## src/rtl/fsk_tx_scheduler.sv

```systemverilog
// rtl/fsk_tx_scheduler.sv - round-robin FSK transmit sequencer with bit strobe
module fsk_tx_scheduler #(
  parameter int BIT_CYCLES = 16,
  parameter int GAP_BITS   = 2
) (
  input  logic        clk,
  input  logic        reset_n,
  input  logic        req0,
  input  logic [13:0] code0,
  output logic        gnt0,
  input  logic        req1,
  input  logic [13:0] code1,
  output logic        gnt1,
  output logic        tx_bit,
  output logic        tx_en,
  output logic        bit_clk,
  output logic        frame_start,
  output logic        busy,
  output logic        cur_ch
);

  localparam int CW = $clog2(BIT_CYCLES);
  localparam int GW = (GAP_BITS > 1) ? $clog2(GAP_BITS) : 1;
  localparam logic [CW-1:0] CYC_LAST = CW'(BIT_CYCLES - 1);
  localparam logic [CW-1:0] CYC_HALF = CW'(BIT_CYCLES / 2);
  localparam logic [GW-1:0] GAP_LAST = GW'((GAP_BITS > 0) ? GAP_BITS - 1 : 0);

  typedef enum logic [1:0] {S_IDLE, S_SEND, S_GAP} state_t;

  state_t        r_state;
  logic [13:0]   r_shift;
  logic [3:0]    r_bit_idx;
  logic [CW-1:0] r_cyc_cnt;
  logic [GW-1:0] r_gap_cnt;
  logic          r_last_ch;
  logic          r_cur_ch;
  logic          r_gnt0;
  logic          r_gnt1;
  logic          r_frame_start;

  state_t        w_state_nxt;
  logic [13:0]   w_shift_nxt;
  logic [3:0]    w_bit_idx_nxt;
  logic [CW-1:0] w_cyc_cnt_nxt;
  logic [GW-1:0] w_gap_cnt_nxt;
  logic          w_last_ch_nxt;
  logic          w_cur_ch_nxt;
  logic          w_gnt0_nxt;
  logic          w_gnt1_nxt;
  logic          w_frame_start_nxt;
  logic          w_sel;
  logic          w_cyc_wrap;

  // on a tie the channel that did not win last time gets the link
  assign w_sel      = (req0 & req1) ? ~r_last_ch : req1;
  assign w_cyc_wrap = (r_cyc_cnt == CYC_LAST);

  // next-state and next-register values for the IDLE/SEND/GAP sequencer
  always_comb begin
    w_state_nxt       = r_state;
    w_shift_nxt       = r_shift;
    w_bit_idx_nxt     = r_bit_idx;
    w_cyc_cnt_nxt     = r_cyc_cnt;
    w_gap_cnt_nxt     = r_gap_cnt;
    w_last_ch_nxt     = r_last_ch;
    w_cur_ch_nxt      = r_cur_ch;
    w_gnt0_nxt        = 1'b0;
    w_gnt1_nxt        = 1'b0;
    w_frame_start_nxt = 1'b0;
    case (r_state)
      S_IDLE: begin
        if (req0 | req1) begin
          w_state_nxt       = S_SEND;
          w_shift_nxt       = w_sel ? code1 : code0;
          w_bit_idx_nxt     = 4'd13;
          w_cyc_cnt_nxt     = '0;
          w_last_ch_nxt     = w_sel;
          w_cur_ch_nxt      = w_sel;
          w_gnt0_nxt        = ~w_sel;
          w_gnt1_nxt        = w_sel;
          w_frame_start_nxt = 1'b1;
        end
      end
      S_SEND: begin
        w_cyc_cnt_nxt = w_cyc_wrap ? '0 : r_cyc_cnt + CW'(1);
        if (w_cyc_wrap) begin
          w_shift_nxt = {r_shift[12:0], 1'b0};
          if (r_bit_idx == 4'd0) begin
            w_gap_cnt_nxt = '0;
            w_state_nxt   = (GAP_BITS > 0) ? S_GAP : S_IDLE;
          end else begin
            w_bit_idx_nxt = r_bit_idx - 4'd1;
          end
        end
      end
      S_GAP: begin
        w_cyc_cnt_nxt = w_cyc_wrap ? '0 : r_cyc_cnt + CW'(1);
        if (w_cyc_wrap) begin
          if (r_gap_cnt == GAP_LAST) begin
            w_state_nxt = S_IDLE;
          end else begin
            w_gap_cnt_nxt = r_gap_cnt + GW'(1);
          end
        end
      end
      default: w_state_nxt = S_IDLE;
    endcase
  end

  // state and datapath registers; reset drops the frame at once
  always_ff @(posedge clk or negedge reset_n) begin
    if (!reset_n) begin
      r_state       <= S_IDLE;
      r_shift       <= '0;
      r_bit_idx     <= '0;
      r_cyc_cnt     <= '0;
      r_gap_cnt     <= '0;
      r_last_ch     <= 1'b1;
      r_cur_ch      <= 1'b0;
      r_gnt0        <= 1'b0;
      r_gnt1        <= 1'b0;
      r_frame_start <= 1'b0;
    end else begin
      r_state       <= w_state_nxt;
      r_shift       <= w_shift_nxt;
      r_bit_idx     <= w_bit_idx_nxt;
      r_cyc_cnt     <= w_cyc_cnt_nxt;
      r_gap_cnt     <= w_gap_cnt_nxt;
      r_last_ch     <= w_last_ch_nxt;
      r_cur_ch      <= w_cur_ch_nxt;
      r_gnt0        <= w_gnt0_nxt;
      r_gnt1        <= w_gnt1_nxt;
      r_frame_start <= w_frame_start_nxt;
    end
  end

  assign tx_en       = (r_state == S_SEND);
  assign tx_bit      = tx_en & r_shift[13];
  assign bit_clk     = tx_en & (r_cyc_cnt < CYC_HALF);
  assign busy        = (r_state != S_IDLE);
  assign cur_ch      = r_cur_ch;
  assign gnt0        = r_gnt0;
  assign gnt1        = r_gnt1;
  assign frame_start = r_frame_start;

endmodule
```

## config.mk

```make
export PLATFORM = asap7
export DESIGN_NAME = fsk_tx_scheduler
export DESIGN_NICKNAME = d
export VERILOG_FILES = /design/src/rtl/fsk_tx_scheduler.sv
export SDC_FILE = /design/constraint.sdc
export NUM_CORES = 1
export LEC_CHECK = 0
export ABC_AREA = 1
export BUFFER_PORTS_ARGS = -buffer_cell BUFx2_ASAP7_75t_R
export CAP_MARGIN = 20
export CORE_MARGIN = 2
export CORE_UTILIZATION = 46
export CORNER = WC
export DETAILED_ROUTE_END_ITERATION = 16
export PLACE_DENSITY = 0.66
export SYNTH_ARGS = -nofsm -noshare
export SYNTH_HDL_FRONTEND = slang
export SYNTH_SLANG_ARGS = --single-unit
```

## constraint.sdc

```tcl
# times in ps, capacitances in fF
create_clock -name clk -period 940 [get_ports clk]
set_input_delay 94 -clock clk [delete_from_list [all_inputs] [get_ports clk]]
set_output_delay 94 -clock clk [all_outputs]
set_load 0.5 [all_outputs]
```

-- After elaboration in Yosys (flattened, before gate mapping)
Index checks and enable logic that the tools add are counted.
- word-level logic and storage cells: 71
- bits of input ports: 32
- flip-flop bits (word level): 30
- output and inout port bits: 8
- order comparisons: 1
- equality and inequality tests: 9
- multiplexer cells: 29
- bitwise operators: 6
- reductions and logical operators: 13
- add/sub/neg operators: 3
- operators by type and width (kind ; number):
    14-bit 2-to-1 mux ; 3
    14-bit case mux with 2 select lines ; 1
    4-bit 2-to-1 mux ; 5
    4-bit case mux with 2 select lines ; 2
    1-bit 2-to-1 mux ; 11
    2-bit 2-to-1 mux ; 5
    2-bit != test (second input constant) ; 4
    4-bit AND reduction ; 2
    2-bit nonzero test ; 4
    2-bit case mux with 3 select lines ; 1
    5-bit AND reduction ; 1
    4-bit by 1-bit adder with 4-bit output (second input constant) ; 1
    4-bit == test (second input constant) ; 1
    4-bit logical NOT ; 1
    4-bit less-than comparator (second input constant) ; 1
    2-bit by 1-bit != test with 1-bit output (second input constant) ; 2
    2-bit AND reduction ; 2
    4-bit by 1-bit subtractor with 4-bit output (second input constant) ; 1
    1-bit AND ; 3
    3-bit AND reduction ; 1
    2-bit by 1-bit == test with 1-bit output (second input constant) ; 1
    2-bit == test (second input constant) ; 1
    2-bit logical NOT ; 1
    1-bit NOT ; 2
    4 further kinds ; 4

-- Longest topological paths before layout
Gate-level depths: netlist of run 1.
- depth in word-level cells: 5
- mapped depth: 8

-- Worst setup path after synthesis of run 1
No wires, ideal clock.
- path kind: flip-flop to flip-flop
- start point: register r_cyc_cnt[0]
- end point: register r_bit_idx[2]
- period minus slack after synthesis: 385.1 ps
- setup time: 36.3 ps
- arrival: 348.8 ps
- stages on the path, launching flop included: 8
- setup slack: 554.9 ps
- cell sequence: DFFASRHQNx1 NOR2x2 NAND2x1 NAND2x1 NAND3x2 BUFx12f OAI21x1 NAND2x2
- longest elaborated chain between the ends: 3
- ends and longest elaborated chain (what ; RTL line ; source):
    start: declaration ; 33 ; logic [CW-1:0] r_cyc_cnt;
    start signal: assignment ; 127 ; r_cyc_cnt <= w_cyc_cnt_nxt;
    4-bit == test ; 56 ; assign w_cyc_wrap = (r_cyc_cnt == CYC_LAST);
    2-bit by 1-bit != test with 1-bit output (no line) ; -- ;
    4-bit AND reduction (no line) ; -- ;
    end signal: assignment ; 126 ; r_bit_idx <= w_bit_idx_nxt;
    end: declaration ; 32 ; logic [3:0] r_bit_idx;
No other way between the ends.
A chain may end at the register's enable or synchronous reset.

-- Final worst setup path of run 1
- start point: register r_state[1]
- end point: register r_shift[5]
- longest elaborated chain between the ends: 3
- elaborated cells between the ends (all ways): 7
- those cells by class: eq/ne (3); mux (1); reduce/logical (3)
- ends and longest elaborated chain (what ; RTL line ; source):
    start: declaration ; 30 ; state_t r_state;
    start signal: assignment ; 124 ; r_state <= w_state_nxt;
    2-bit by 1-bit == test with 1-bit output or 2-bit logical NOT (tied branches) ; 70 ; case (r_state)
    2-bit by 1-bit != test with 1-bit output (no line), or another cell as far along ; -- ;
    3-bit AND reduction (no line) ; -- ;
    end signal: assignment ; 125 ; r_shift <= w_shift_nxt;
    end: declaration ; 31 ; logic [13:0] r_shift;
Parallel ways exist; a longest one is shown, timed or not.

==> summary.md, run 1 <==
| Metric | Value |
|---|---|
| Status | complete, no violations |
| Post-synth top area share | 36.7% |
| CTS tree | built |
| Peak VDD IR | 0.00114 V |
| Final hold slack | 47.5 ps |
| Avg Vias per Cell | 5.66 |
| H-Tree Depth | 2 |
| Setup TNS | 0 ps |
| #FFs+latches synth | 30 |
| Largest net degree at the start of global routing | 31 |
| Worst EP arrival | 638 ps |
| Measured slew at the worst slew-check pin | 206 ps |
| Gate Count Post-Synth | 239 |
| Final-report hold violation count | 0 |
| Kind of critical path | reg -> reg |
| Die width | 12.2 um |
| Setup violators final | 0 |
| Routed WL | 551 um |
| Unique cell type count in the Yosys netlist | 27 |
| TritonCTS buffer count | 5 |
| Port Buf Inserts | 39 |
| Die Height | 12.2 um |
| Final Critical Period | 598 ps |
| Number of global-route vias before repair | 1917 |
| Clock Skew | 6.65 ps |
| Max Clock Freq | 1.67 GHz |
| Core Region | 63.8 um2 |
| Syn Area/Cell | 0.130 um2 |
| Period utilization | 63.6% |
| WP data required | 980 ps |
| Layout area overhead | 16.2% |
| Leakage | 306 nW |
| Crit Path Max Fanout | 20 |
| Post-route ant nets | 0 |
| Average wire per standard cell | 1.51 um |
| Synth warn | 1 |
| Crit. End Element | flop |
| Most common cell in the netlist | INVx1 |
| Max Root-Sink Buffers | 2 |
| Netlist Area Pre-Place | 31.0 um2 |
| Clock-pin slew on the worst setup and hold paths | 42 ps |
| Worst min path class | in -> reg |
| RSZ-0062 raised after global routing | false |
| Vias | 2062 |
| Share of layout cells above drive strength 1 | 24.5% |
| Number of antenna cells inserted | 0 |
| Post-CTS Hold Buffers | 0 |
| Synth top cells by count | 48 x INVx1, 34 x OAI21x1, 32 x NAND2x1, 30 x DFFASRHQNx1, 19 x AOI21x1 |
| Num rows | 29 |
| Slew headroom | 35.7% |
| CP Launch Type | flop |
| Clock root buffer | BUFx2 |
| CTS sink cnt | 30 |
| Register area share after synthesis | 36.7% |
| Synth async-reset ratio | 100% |
| Gr usage total | 4.54% |
| Setup Fix Bufs, Post-CTS | 0 |
| Initial DRC Count | 52 |
| Starting Density | 48.5% |
| TritonRoute pass-1 iters | 2 |
| Detail Placement HPWL | 420 um |
| DRC | 0 |
| DIE AREA | 149 um2 |
| PostCTS Resize Cnt | 0 |
| Synth top area cells | DFFASRHQNx1 37%, OAI21x1 13%, NAND2x1 9.0%, AOI21x1 7.2%, INVx1 6.8% |
| Power Density | 4550 mW/mm2 |
| Max-Cap Viols | 0 |
| PnR worst setup slack | 342 ps |
| First-pass GRT wire length | 890 um |
| Area leader, netlist | DFFASRHQNx1 |
| Top-level port count | 40 |
| Placer Congestion | 0.536 |
| Post-synth top flop | DFFASRHQNx1 |
| Final net count | 338 |
| Overflow after GRT | 0 |
| Worst slack, placed | 351 ps |
| Max-slew violation count | 0 |
| Clock Latency Late Sink | 74 ps |
-- area by class of cell --
class	instances	area, um2
Sequential cell	30	11.4
Multi-Input combinational cell	145	15.7
Inverter	52	2.35
Tap cell	58	1.69
Fill cell	390	27.8
Clock buffer	7	0.510
Timing Repair Buffer	42	3.06
Tie cell	30	1.31
-- logic make-up (layout without fill, tap and decap cells) --
family          count (synthesis)  after routing  synth area share (%)
simple gates                   79             79                  26.2
compound gates                 65             65                  24.0
xor+xnor                        1              1                 0.518
buf+inv                        63            101                  12.5
flops                          30             30                  36.7
other cells                     1             30                 0.141
-- worst paths after layout --
check | from | endpoint | slack [ps] | cells after the start
worst max-delay path | r_state[1]$_DFFE_PN0P_ | r_shift[5]$_DFFE_PN0P_ | 342 | 8
worst min-delay path | code1[0] | r_shift[0]$_DFFE_PN0P_ | 47 | 3
worst max register to register | r_state[1]$_DFFE_PN0P_ | r_shift[5]$_DFFE_PN0P_ | 342 | 8
worst min register to register | r_gap_cnt$_DFFE_PN0P_ | r_gap_cnt$_DFFE_PN0P_ | 83 | 1
max in group asynchronous | reset_n | r_last_ch$_DFFE_PN1P_ | 792 | 1
min in group asynchronous | reset_n | r_shift[3]$_DFFE_PN0P_ | 48 | 1
-- cell usage in the layout (no fill, tap or decap), types with 3 or more instances in the layout --
| cell type | count |
|---|---|
| NOR2x1 | 7 |
| TIEHIx1 | 30 |
| BUFx2 | 49 |
| AND3x1 | 18 |
| NAND3x1 | 3 |
| NOR2x2 | 3 |
| AO21x1 | 6 |
| INVx2 | 3 |
| NAND2x1 | 32 |
| DFFASRHQNx1 | 30 |
| NAND2x2 | 9 |
| OA21x2 | 3 |
| INVx1 | 48 |
| AND2x2 | 3 |
| AOI21x1 | 19 |
| OAI21x1 | 34 |
-- metal layers --
metal,vias up,GRT usage [%],wire (um)
M4,28,2.02,47
M1,845,-,-
M5,0,1.72,27
M3,85,8.32,255
M7,-,0,0
M6,0,0,0
M2,1104,10.2,220
-- per-stage QoR --
stage               utilization (%)  cell area [um2]  total power, mW  cells
finish                         56.4             36.0            0.164    364
global route                   56.4             36.0            0.172    364
CTS                            56.4             36.0            0.165    364
detailed placement             55.6             35.5            0.150    357
global placement               55.6             35.5            0.149    357
floorplan                         -             32.3            0.143    268
-- where the power goes --
group	total [mW]	internal, mW	switching, mW
clock	0.0154	0.00584	0.00951
combinational	0.0960	0.0375	0.0582
sequential	0.0525	0.0440	0.00841
-- worst max-delay path, stage by stage, from the launching register on --
cell         delay (ps)
DFFASRHQNx1          86
BUFx2                85
INVx2                45
NOR2x2               38
NAND2x1              37
NAND3x2              84
BUFx2               129
NAND2x1              36
OAI21x1              18
-- state kept, by name, summed over array words and instances (netlist names) --
name,flops
r_bit_idx,4
r_gap_cnt,1
frame_start,1
r_state,2
r_cyc_cnt,4
gnt1,1
r_shift,14
cur_ch,1
gnt0,1
r_last_ch,1
Power figures use the tool's default switching activity.
==> inputs of run 2 (changes only) <==
==> constraint.sdc (replaced) <==
# times in ps, capacitances in fF
create_clock -name clk -period 570 [get_ports clk]
set_input_delay 57 -clock clk [delete_from_list [all_inputs] [get_ports clk]]
set_output_delay 57 -clock clk [all_outputs]
set_load 0.5 [all_outputs]
==> run 2 against run 1 <==
- combinational power increased by 67%
- hold slack got worse by 38 ps
- critical endpoint is now bit_clk
- setup slack got worse by 270 ps
- flip-flop and latch count unchanged
- clock power increased by 120%
- largest cell class unchanged
- sequential power increased by 64%
- first-iteration DRC count increased by 56%
- sequential share of layout area decreased by 0.48 points
- total power increased by 71%
- routed wire length decreased by 3.6%
- non-clock buffer count increased by 3
- highest routed layer unchanged
==> summary.md, run 2 (synthesis gave the netlist of run 1 again) <==
| Metric | Value |
|---|---|
| Overflow after GRT | 0 (unchanged) |
| Die width | 12.2 um (unchanged) |
| Setup violators final | 0 (unchanged) |
| R2R setup slack | 123 ps (-219 ps) |
| Layout area overhead | 18.0% |
| Status | complete, no violations |
| Design area | 36.6 um2 (+1.5%) |
| Detail Placement HPWL | 419 um (about the same) |
| CP Launch Type | flop |
| Worst slack, placed | 129 ps (-222 ps) |
| Routed wl M4 | 45 um (-4.3%) |
| Crit Path Max Fanout | 13 (-35%) |
| Number of global-route vias before repair | 1916 (-0.052%) |
| Max Clock Freq | 2.00 GHz |
| Largest register FFs | 14 (unchanged) |
| Worst EP arrival | 444 ps (-194 ps) |
| R2r endpoint | r_bit_idx[2]$_DFFE_PN0P_ |
| Setup Fix Bufs, Post-CTS | 0 (unchanged) |
| DRC | 0 (unchanged) |
| Routed M2 length | 213 um (-3.2%) |
| Comb pwr share | 57.0% (-1.6 points) |
| Core Region | 63.8 um2 (unchanged) |
| Post-DP Area | 35.7 um2 (+0.70%) |
| Max Root-Sink Buffers | 2 (unchanged) |
| Gr usage total | 4.55% (+0.0097 points) |
| Post-CTS Hold Buffers | 0 (unchanged) |
| Switch share | 44.8% (-1.6 points) |
| Top Layer Used | M5 |
| Avg Vias per Cell | 5.57 (-1.8%) |
| Most common cell after layout, fill and taps aside | BUFx2 |
| Clock power share | 12.3% (+2.9 points) |
| Placer Congestion | 0.514 (-4.2%) |
| Design Power | 0.281 mW (+71%) |
| Number of antenna cells inserted | 0 (unchanged) |
| TritonRoute pass-1 iters | 3 (+1) |
| Layout Utilization | 57.3% (+0.87 points) |
| Worst min path class | in -> reg |
| Kind of critical path | reg -> out |
| Routed WL | 531 um (-3.6%) |
| Final net count | 341 (+0.89%) |
| PostCTS Resize Cnt | 0 (unchanged) |
| Peak VDD IR | 0.00243 V (+110%) |
| Clock root buffer | BUFx2 |
| Fin cells | 368 (+1.1%) |
| Die Height | 12.2 um (unchanged) |
| Final Critical Period | 501 ps |
| DIE AREA | 149 um2 (unchanged) |
| Period utilization | 87.9% |
| Clock Latency Late Sink | 73 ps (about the same) |
| Fillers | 394 (+1.0%) |
| Average wire per standard cell | 1.44 um (-4.7%) |
| Vias | 2048 (-0.68%) |
| Top-level port count | 40 (unchanged) |
| Reg power frac | 30.7% (-1.4 points) |
| R2r startpoint | r_cyc_cnt[0]$_DFFE_PN0P_ |
| Internal power | 0.154 mW (+77%) |
| Area of the multi-input gates | 15.7 um2 (unchanged) |
| PnR worst setup slack | 69.1 ps (-273 ps) |
| Psw | 0.126 mW (+65%) |
| Starting Density | 48.5% (unchanged) |
| Post-route ant nets | 0 (unchanged) |
| Clock-pin slew on the worst setup and hold paths | 42 ps (about the same) |
| Measured slew at the worst slew-check pin | 206 ps (-0.187 ps) |
| Critical Path Sink | bit_clk |
| Clock Skew | 5.67 ps (-0.980 ps) |
| Largest net degree at the start of global routing | 31 (unchanged) |
| H-Tree Depth | 2 (unchanged) |
| M3 wire len | 238 um (-6.7%) |
| Port Buf Inserts | 39 (unchanged) |
| Final hold slack | 9.44 ps (-38.0 ps) |
| Initial DRC Count | 81 (+56%) |
| First-pass GRT wire length | 895 um (+0.56%) |
| Crit. Startpoint | r_state[0]$_DFFE_PN0P_ |
| Cell Count Post-Placement | 360 (+0.84%) |
| CTS sink cnt | 30 (unchanged) |
| Most frequent cells in the layout | 49 x BUFx2, 48 x INVx1, 34 x OAI21x1 |
| Num rows | 29 (unchanged) |
| Setup TNS | 0 ps (unchanged) |
| Max-Cap Viols | 0 (unchanged) |
| Largest registers | r_shift (14), r_bit_idx (4), r_cyc_cnt (4) |
| Leakage | 316 nW (+3.4%) |
| Final-report hold violation count | 0 (unchanged) |
| FF+latch area | 11.4 um2 (unchanged) |
| RSZ-0062 raised after global routing | false |
| TritonCTS buffer count | 5 (unchanged) |
| Register with the most flip-flops | r_shift |
| Share of layout cells above drive strength 1 | 25.5% (+0.97 points) |
| Power Density | 7680 mW/mm2 (+69%) |
| Max-slew violation count | 0 (unchanged) |
| FF-to-FF path depth | 7 (-1) |
| WP data required | 513 ps (-467 ps) |
| Crit. End Element | output port |
| Slew headroom | 35.7% (+0.058 points) |
| WHS Path Cells | 3 (unchanged) |
| CTS tree | built |
[run 2: final cells by class]
cell class	count	area share [%]
sequential	30	31.1
timing repair buffer	45	9.05
inverter	52	6.42
clock buffer	8	2.23
multi-input combinational	145	43.0
tie	30	3.59
tap	58	4.63
[run 2: worst max-delay path, cell delays in order, from the launching register on]
cell and delay [ps]:
DFFASRHQNx1 146, INVx1 70, BUFx2 74, AND3x1 49, BUFx2 28
[run 2: worst min path at each step]
stage	start	to	slack (ps)
2_1_floorplan	reset_n	r_last_ch$_DFFE_PN1P_	14
3_3_place_gp	r_gap_cnt$_DFFE_PN0P_	r_gap_cnt$_DFFE_PN0P_	85
3_5_place_dp	r_gap_cnt$_DFFE_PN0P_	r_gap_cnt$_DFFE_PN0P_	86
4_1_cts	code1[0]	r_shift[0]$_DFFE_PN0P_	6
5_1_grt	code1[0]	r_shift[0]$_DFFE_PN0P_	4
6_report	code1[0]	r_shift[0]$_DFFE_PN0P_	9
[run 2: routing by layer]
metal | up-vias | track usage (%)
M4 | 27 | 1.81
M1 | 852 | -
M3 | 85 | 8.34
M6 | 0 | 0
M5 | 0 | 1.94
M7 | - | 0
M2 | 1084 | 10.2
[run 2: power by group through the flow]
stage | logic (mW) | clock network (mW) | registers (mW)
global route | 0.170 | 0.0369 | 0.0874
finish | 0.160 | 0.0346 | 0.0861
CTS | 0.162 | 0.0354 | 0.0863
detailed placement | 0.161 | 0 | 0.0877
floorplan | 0.151 | 0 | 0.0847
global placement | 0.160 | 0 | 0.0873
==> inputs of run 3 (changes only) <==
--- a/config.mk
+++ b/config.mk
@@ -5,14 +5,13 @@
 export SDC_FILE = /design/constraint.sdc
 export NUM_CORES = 1
 export LEC_CHECK = 0
-export ABC_AREA = 1
 export BUFFER_PORTS_ARGS = -buffer_cell BUFx2_ASAP7_75t_R
 export CAP_MARGIN = 20
 export CORE_MARGIN = 2
 export CORE_UTILIZATION = 46
 export CORNER = WC
 export DETAILED_ROUTE_END_ITERATION = 16
-export PLACE_DENSITY = 0.66
+export PLACE_DENSITY = 0.67
 export SYNTH_ARGS = -nofsm -noshare
 export SYNTH_HDL_FRONTEND = slang
 export SYNTH_SLANG_ARGS = --single-unit
==> run 3 against run 2 <==
- area after synthesis fell by 16%
- routed wire length rose by 5.5%
- clock skew rose by 0.87 ps
- clock-buffer cell count did not move
- die area fell by 11%
- final cell count fell by 18%
- total power fell by 26%
- critical path depth rose by 1
- fmax rose by 1.9%
- setup slack improved by 9.5 ps
- critical path type unchanged
- highest routed layer unchanged
==> summary.md, run 3 <==
| Metric | Value |
|---|---|
| Netlist Area Pre-Place | 26.0 um2 (-16%) |
| Max Root-Sink Buffers | 2 (unchanged) |
| Overflow after GRT | 0 (unchanged) |
| Register area share after synthesis | 43.7% (+7.0 points) |
| Post-synthesis adder-cell area fraction | 0% (unchanged) |
| Design area | 31.9 um2 (-13%) |
| Max Clock Freq | 2.04 GHz (+1.9%) |
| Max-slew violation count | 0 (unchanged) |
| Fillers | 320 (-19%) |
| CTS sink cnt | 30 (unchanged) |
| RSZ-0062 raised after global routing | false |
| Crit. End Element | output port |
| Status | complete, no violations |
| Final net count | 279 (-18%) |
| CP Launch Type | flop |
| M3 wire len | 241 um (+1.3%) |
| Register with the most flip-flops | r_shift |
| Port Buf Inserts | 39 (unchanged) |
| H-Tree Depth | 2 (unchanged) |
| CTS tree | built |
| Period utilization | 86.2% (-1.7 points) |
| Avg Vias per Cell | 6.66 (+20%) |
| Power Density | 6540 mW/mm2 (-15%) |
| Most common cell in the netlist | DFFASRHQNx1 |
| Initial DRC Count | 76 (-6.2%) |
| R2R setup slack | 121 ps (-3 ps) |
| Max-Cap Viols | 0 (unchanged) |
| Synth warn | 1 (unchanged) |
| Post-synth top flop | DFFASRHQNx1 |
| Largest net degree at the start of global routing | 31 (unchanged) |
| Top-level port count | 40 (unchanged) |
| Largest family of logic cells by synthesized area | compound AO/OA/AOI/OAI gates |
| Worst min path class | in -> async |
| Starting Density | 47.9% (-0.65 points) |
| Unique cell type count in the Yosys netlist | 26 (-3.7%) |
| Setup violators final | 0 (unchanged) |
| DIE AREA | 133 um2 (-11%) |
| Slew headroom | 34.7% (-1.0 points) |
| Average wire per standard cell | 1.85 um (+29%) |
| Synth top area cells | DFFASRHQNx1 44%, AO221x1 7.3%, OA211x2 7.2%, OA21x2 6.7%, AO22x2 4.5% |
| Layout area overhead | 22.5% |
| R2r startpoint | r_state[0]$_DFFE_PN0P_ |
| Post-synth top area share | 43.7% (+7.0 points) |
| Clock Latency Late Sink | 73 ps (about the same) |
| Post-CTS Hold Buffers | 0 (unchanged) |
| Vias | 2011 (-1.8%) |
| Post-route ant nets | 0 (unchanged) |
| Area leader, netlist | DFFASRHQNx1 |
| Kind of critical path | reg -> out |
| Switch share | 34.0% (-11 points) |
| Layout Utilization | 58.6% (+1.4 points) |
| Crit Path Max Fanout | 21 (+8) |
| Design Power | 0.208 mW (-26%) |
| FF-to-FF path depth | 5 (-2) |
| Measured slew at the worst slew-check pin | 209 ps (+3.35 ps) |
| Largest register FFs | 14 (unchanged) |
| Synth async-reset ratio | 100% (unchanged) |
| Most common cell after layout, fill and taps aside | BUFx2 |
| Post-synthesis compound-gate area fraction | 35.7% (+12 points) |
| Die width | 11.5 um (-5.6%) |
| Reg power frac | 41.0% (+10 points) |
| Clock root buffer | BUFx2 |
| Leakage | 316 nW (-0.18%) |
| Syn Area/Cell | 0.145 um2 (+11%) |
| Die Height | 11.5 um (-5.6%) |
| Gr usage total | 5.19% (+0.65 points) |
| Psw | 0.0709 mW (-44%) |
| Share of layout cells above drive strength 1 | 42.7% (+17 points) |
| Detail Placement HPWL | 395 um (-5.7%) |
| TritonRoute pass-1 iters | 4 (+1) |
| Simple-gate share of the synthesized area | 11.0% (-15 points) |
| Final hold slack | 10.9 ps (+1.42 ps) |
| Synth top cells by count | 30 x DFFASRHQNx1, 26 x INVx1, 17 x OA21x2, 16 x OA211x2, 13 x AO221x1 |
| Setup Fix Bufs, Post-CTS | 0 (unchanged) |
| Core Region | 54.3 um2 (-15%) |
| Gate Count Post-Synth | 180 (-25%) |
| Internal power | 0.137 mW (-11%) |
| Clock-pin slew on the worst setup and hold paths | 45 ps (+2 ps) |
| Routed WL | 560 um (+5.5%) |
| Num rows | 27 (-6.9%) |
| Number of antenna cells inserted | 0 (unchanged) |
| Post-DP Area | 31.0 um2 (-13%) |
| Placer Congestion | 0.565 (+10%) |
| Clock power share | 16.7% (+4.4 points) |
| Final Critical Period | 491 ps (-9.54 ps) |
| DRC | 0 (unchanged) |
| Peak VDD IR | 0.00158 V (-35%) |
| R2r endpoint | r_state[1]$_DFFE_PN0P_ |
| Routed M2 length | 233 um (+9.4%) |
| Worst EP arrival | 434 ps (-10 ps) |
| PostCTS Resize Cnt | 0 (unchanged) |
| Comb pwr share | 42.3% (-15 points) |
| WP data required | 513 ps (about the same) |
| TritonCTS buffer count | 5 (unchanged) |
| Most frequent cells in the layout | 49 x BUFx2, 30 x DFFASRHQNx1, 30 x TIEHIx1 |
| First-pass GRT wire length | 912 um (+1.9%) |
| #FFs+latches synth | 30 (unchanged) |
| Final-report hold violation count | 0 (unchanged) |
| Clock Skew | 6.54 ps (+0.867 ps) |
| Post-synthesis xor/xnor area fraction | 1.23% (+0.72 points) |
| Setup TNS | 0 ps (unchanged) |
| Largest registers | r_shift (14), r_bit_idx (4), r_cyc_cnt (4) |
| Routed wl M4 | 60 um (+33%) |
| Number of global-route vias before repair | 1804 (-5.8%) |
-- run 3: cell types whose count changed after synthesis, moves of 12 or more --
cell     delta
AOI21x1    -15
OA21x2     +14
NAND2x1    -26
OAI21x1    -29
OA211x2    +16
AO221x1    +13
INVx1      -22
AND3x1     -12
-- run 3: worst max-delay path by stage --
stage	from	to	slack [ps]
global placement	r_state[0]$_DFFE_PN0P_	r_state[1]$_DFFE_PN0P_	137
finish	r_state[0]$_DFFE_PN0P_	bit_clk	79
global route	r_state[1]$_DFFE_PN0P_	tx_en	54
detailed placement	r_state[0]$_DFFE_PN0P_	r_state[1]$_DFFE_PN0P_	127
floorplan	r_cyc_cnt[0]$_DFFE_PN0P_	r_shift[10]$_DFFE_PN0P_	185
CTS	r_state[1]$_DFFE_PN0P_	tx_en	73
-- run 3: per-stage QoR --
stage | worst slack, ps | cells
6_report | 78.6 | 302
2_1_floorplan | 185 | 209
5_1_grt | 54.3 | 302
3_3_place_gp | 137 | 294
3_5_place_dp | 127 | 294
4_1_cts | 72.5 | 302
-- run 3: cell families (layout without fill, tap and decap cells) --
family | after synthesis | count (layout)
AND/OR/NAND/NOR | 32 | 32
buffers and inverters | 39 | 78
flip-flops | 30 | 30
XOR/XNOR | 2 | 2
AO/OA/AOI/OAI | 76 | 76
other | 1 | 30
-- run 3: worst max-delay path: stages, from the launching register on --
cell and delay, ps:
DFFASRHQNx1 99, BUFx2 72, INVx1 39, BUFx2 68, AND3x1 47, BUFx2 28
-- run 3: area by class of cell --
type | count | area (um2) | area share [%]
Tie cell | 30 | 1.31 | 4.12
Inverter | 27 | 1.20 | 3.75
Sequential cell | 30 | 11.4 | 35.7
Timing Repair Buffer | 43 | 3.13 | 9.84
Multi-Input combinational cell | 110 | 12.5 | 39.1
Clock buffer | 8 | 0.816 | 2.56
Tap cell | 54 | 1.57 | 4.94
-- run 3: power by group through the flow --
stage	Clock (mW)	Combinational, mW	Sequential, mW
detailed placement	0	0.0879	0.0869
global route	0.0372	0.0936	0.0868
floorplan	0	0.0735	0.0863
finish	0.0349	0.0881	0.0854
CTS	0.0354	0.0885	0.0855
global placement	0	0.0878	0.0866
-- run 3: metal layers --
metal	up-vias	track usage, %	share of wire (%)
M1	753	-	-
M7	-	0	0
M5	0	1.62	4.3
M6	0	0	0
M2	1097	12.6	42
M4	26	2.20	11
M3	135	9.05	43
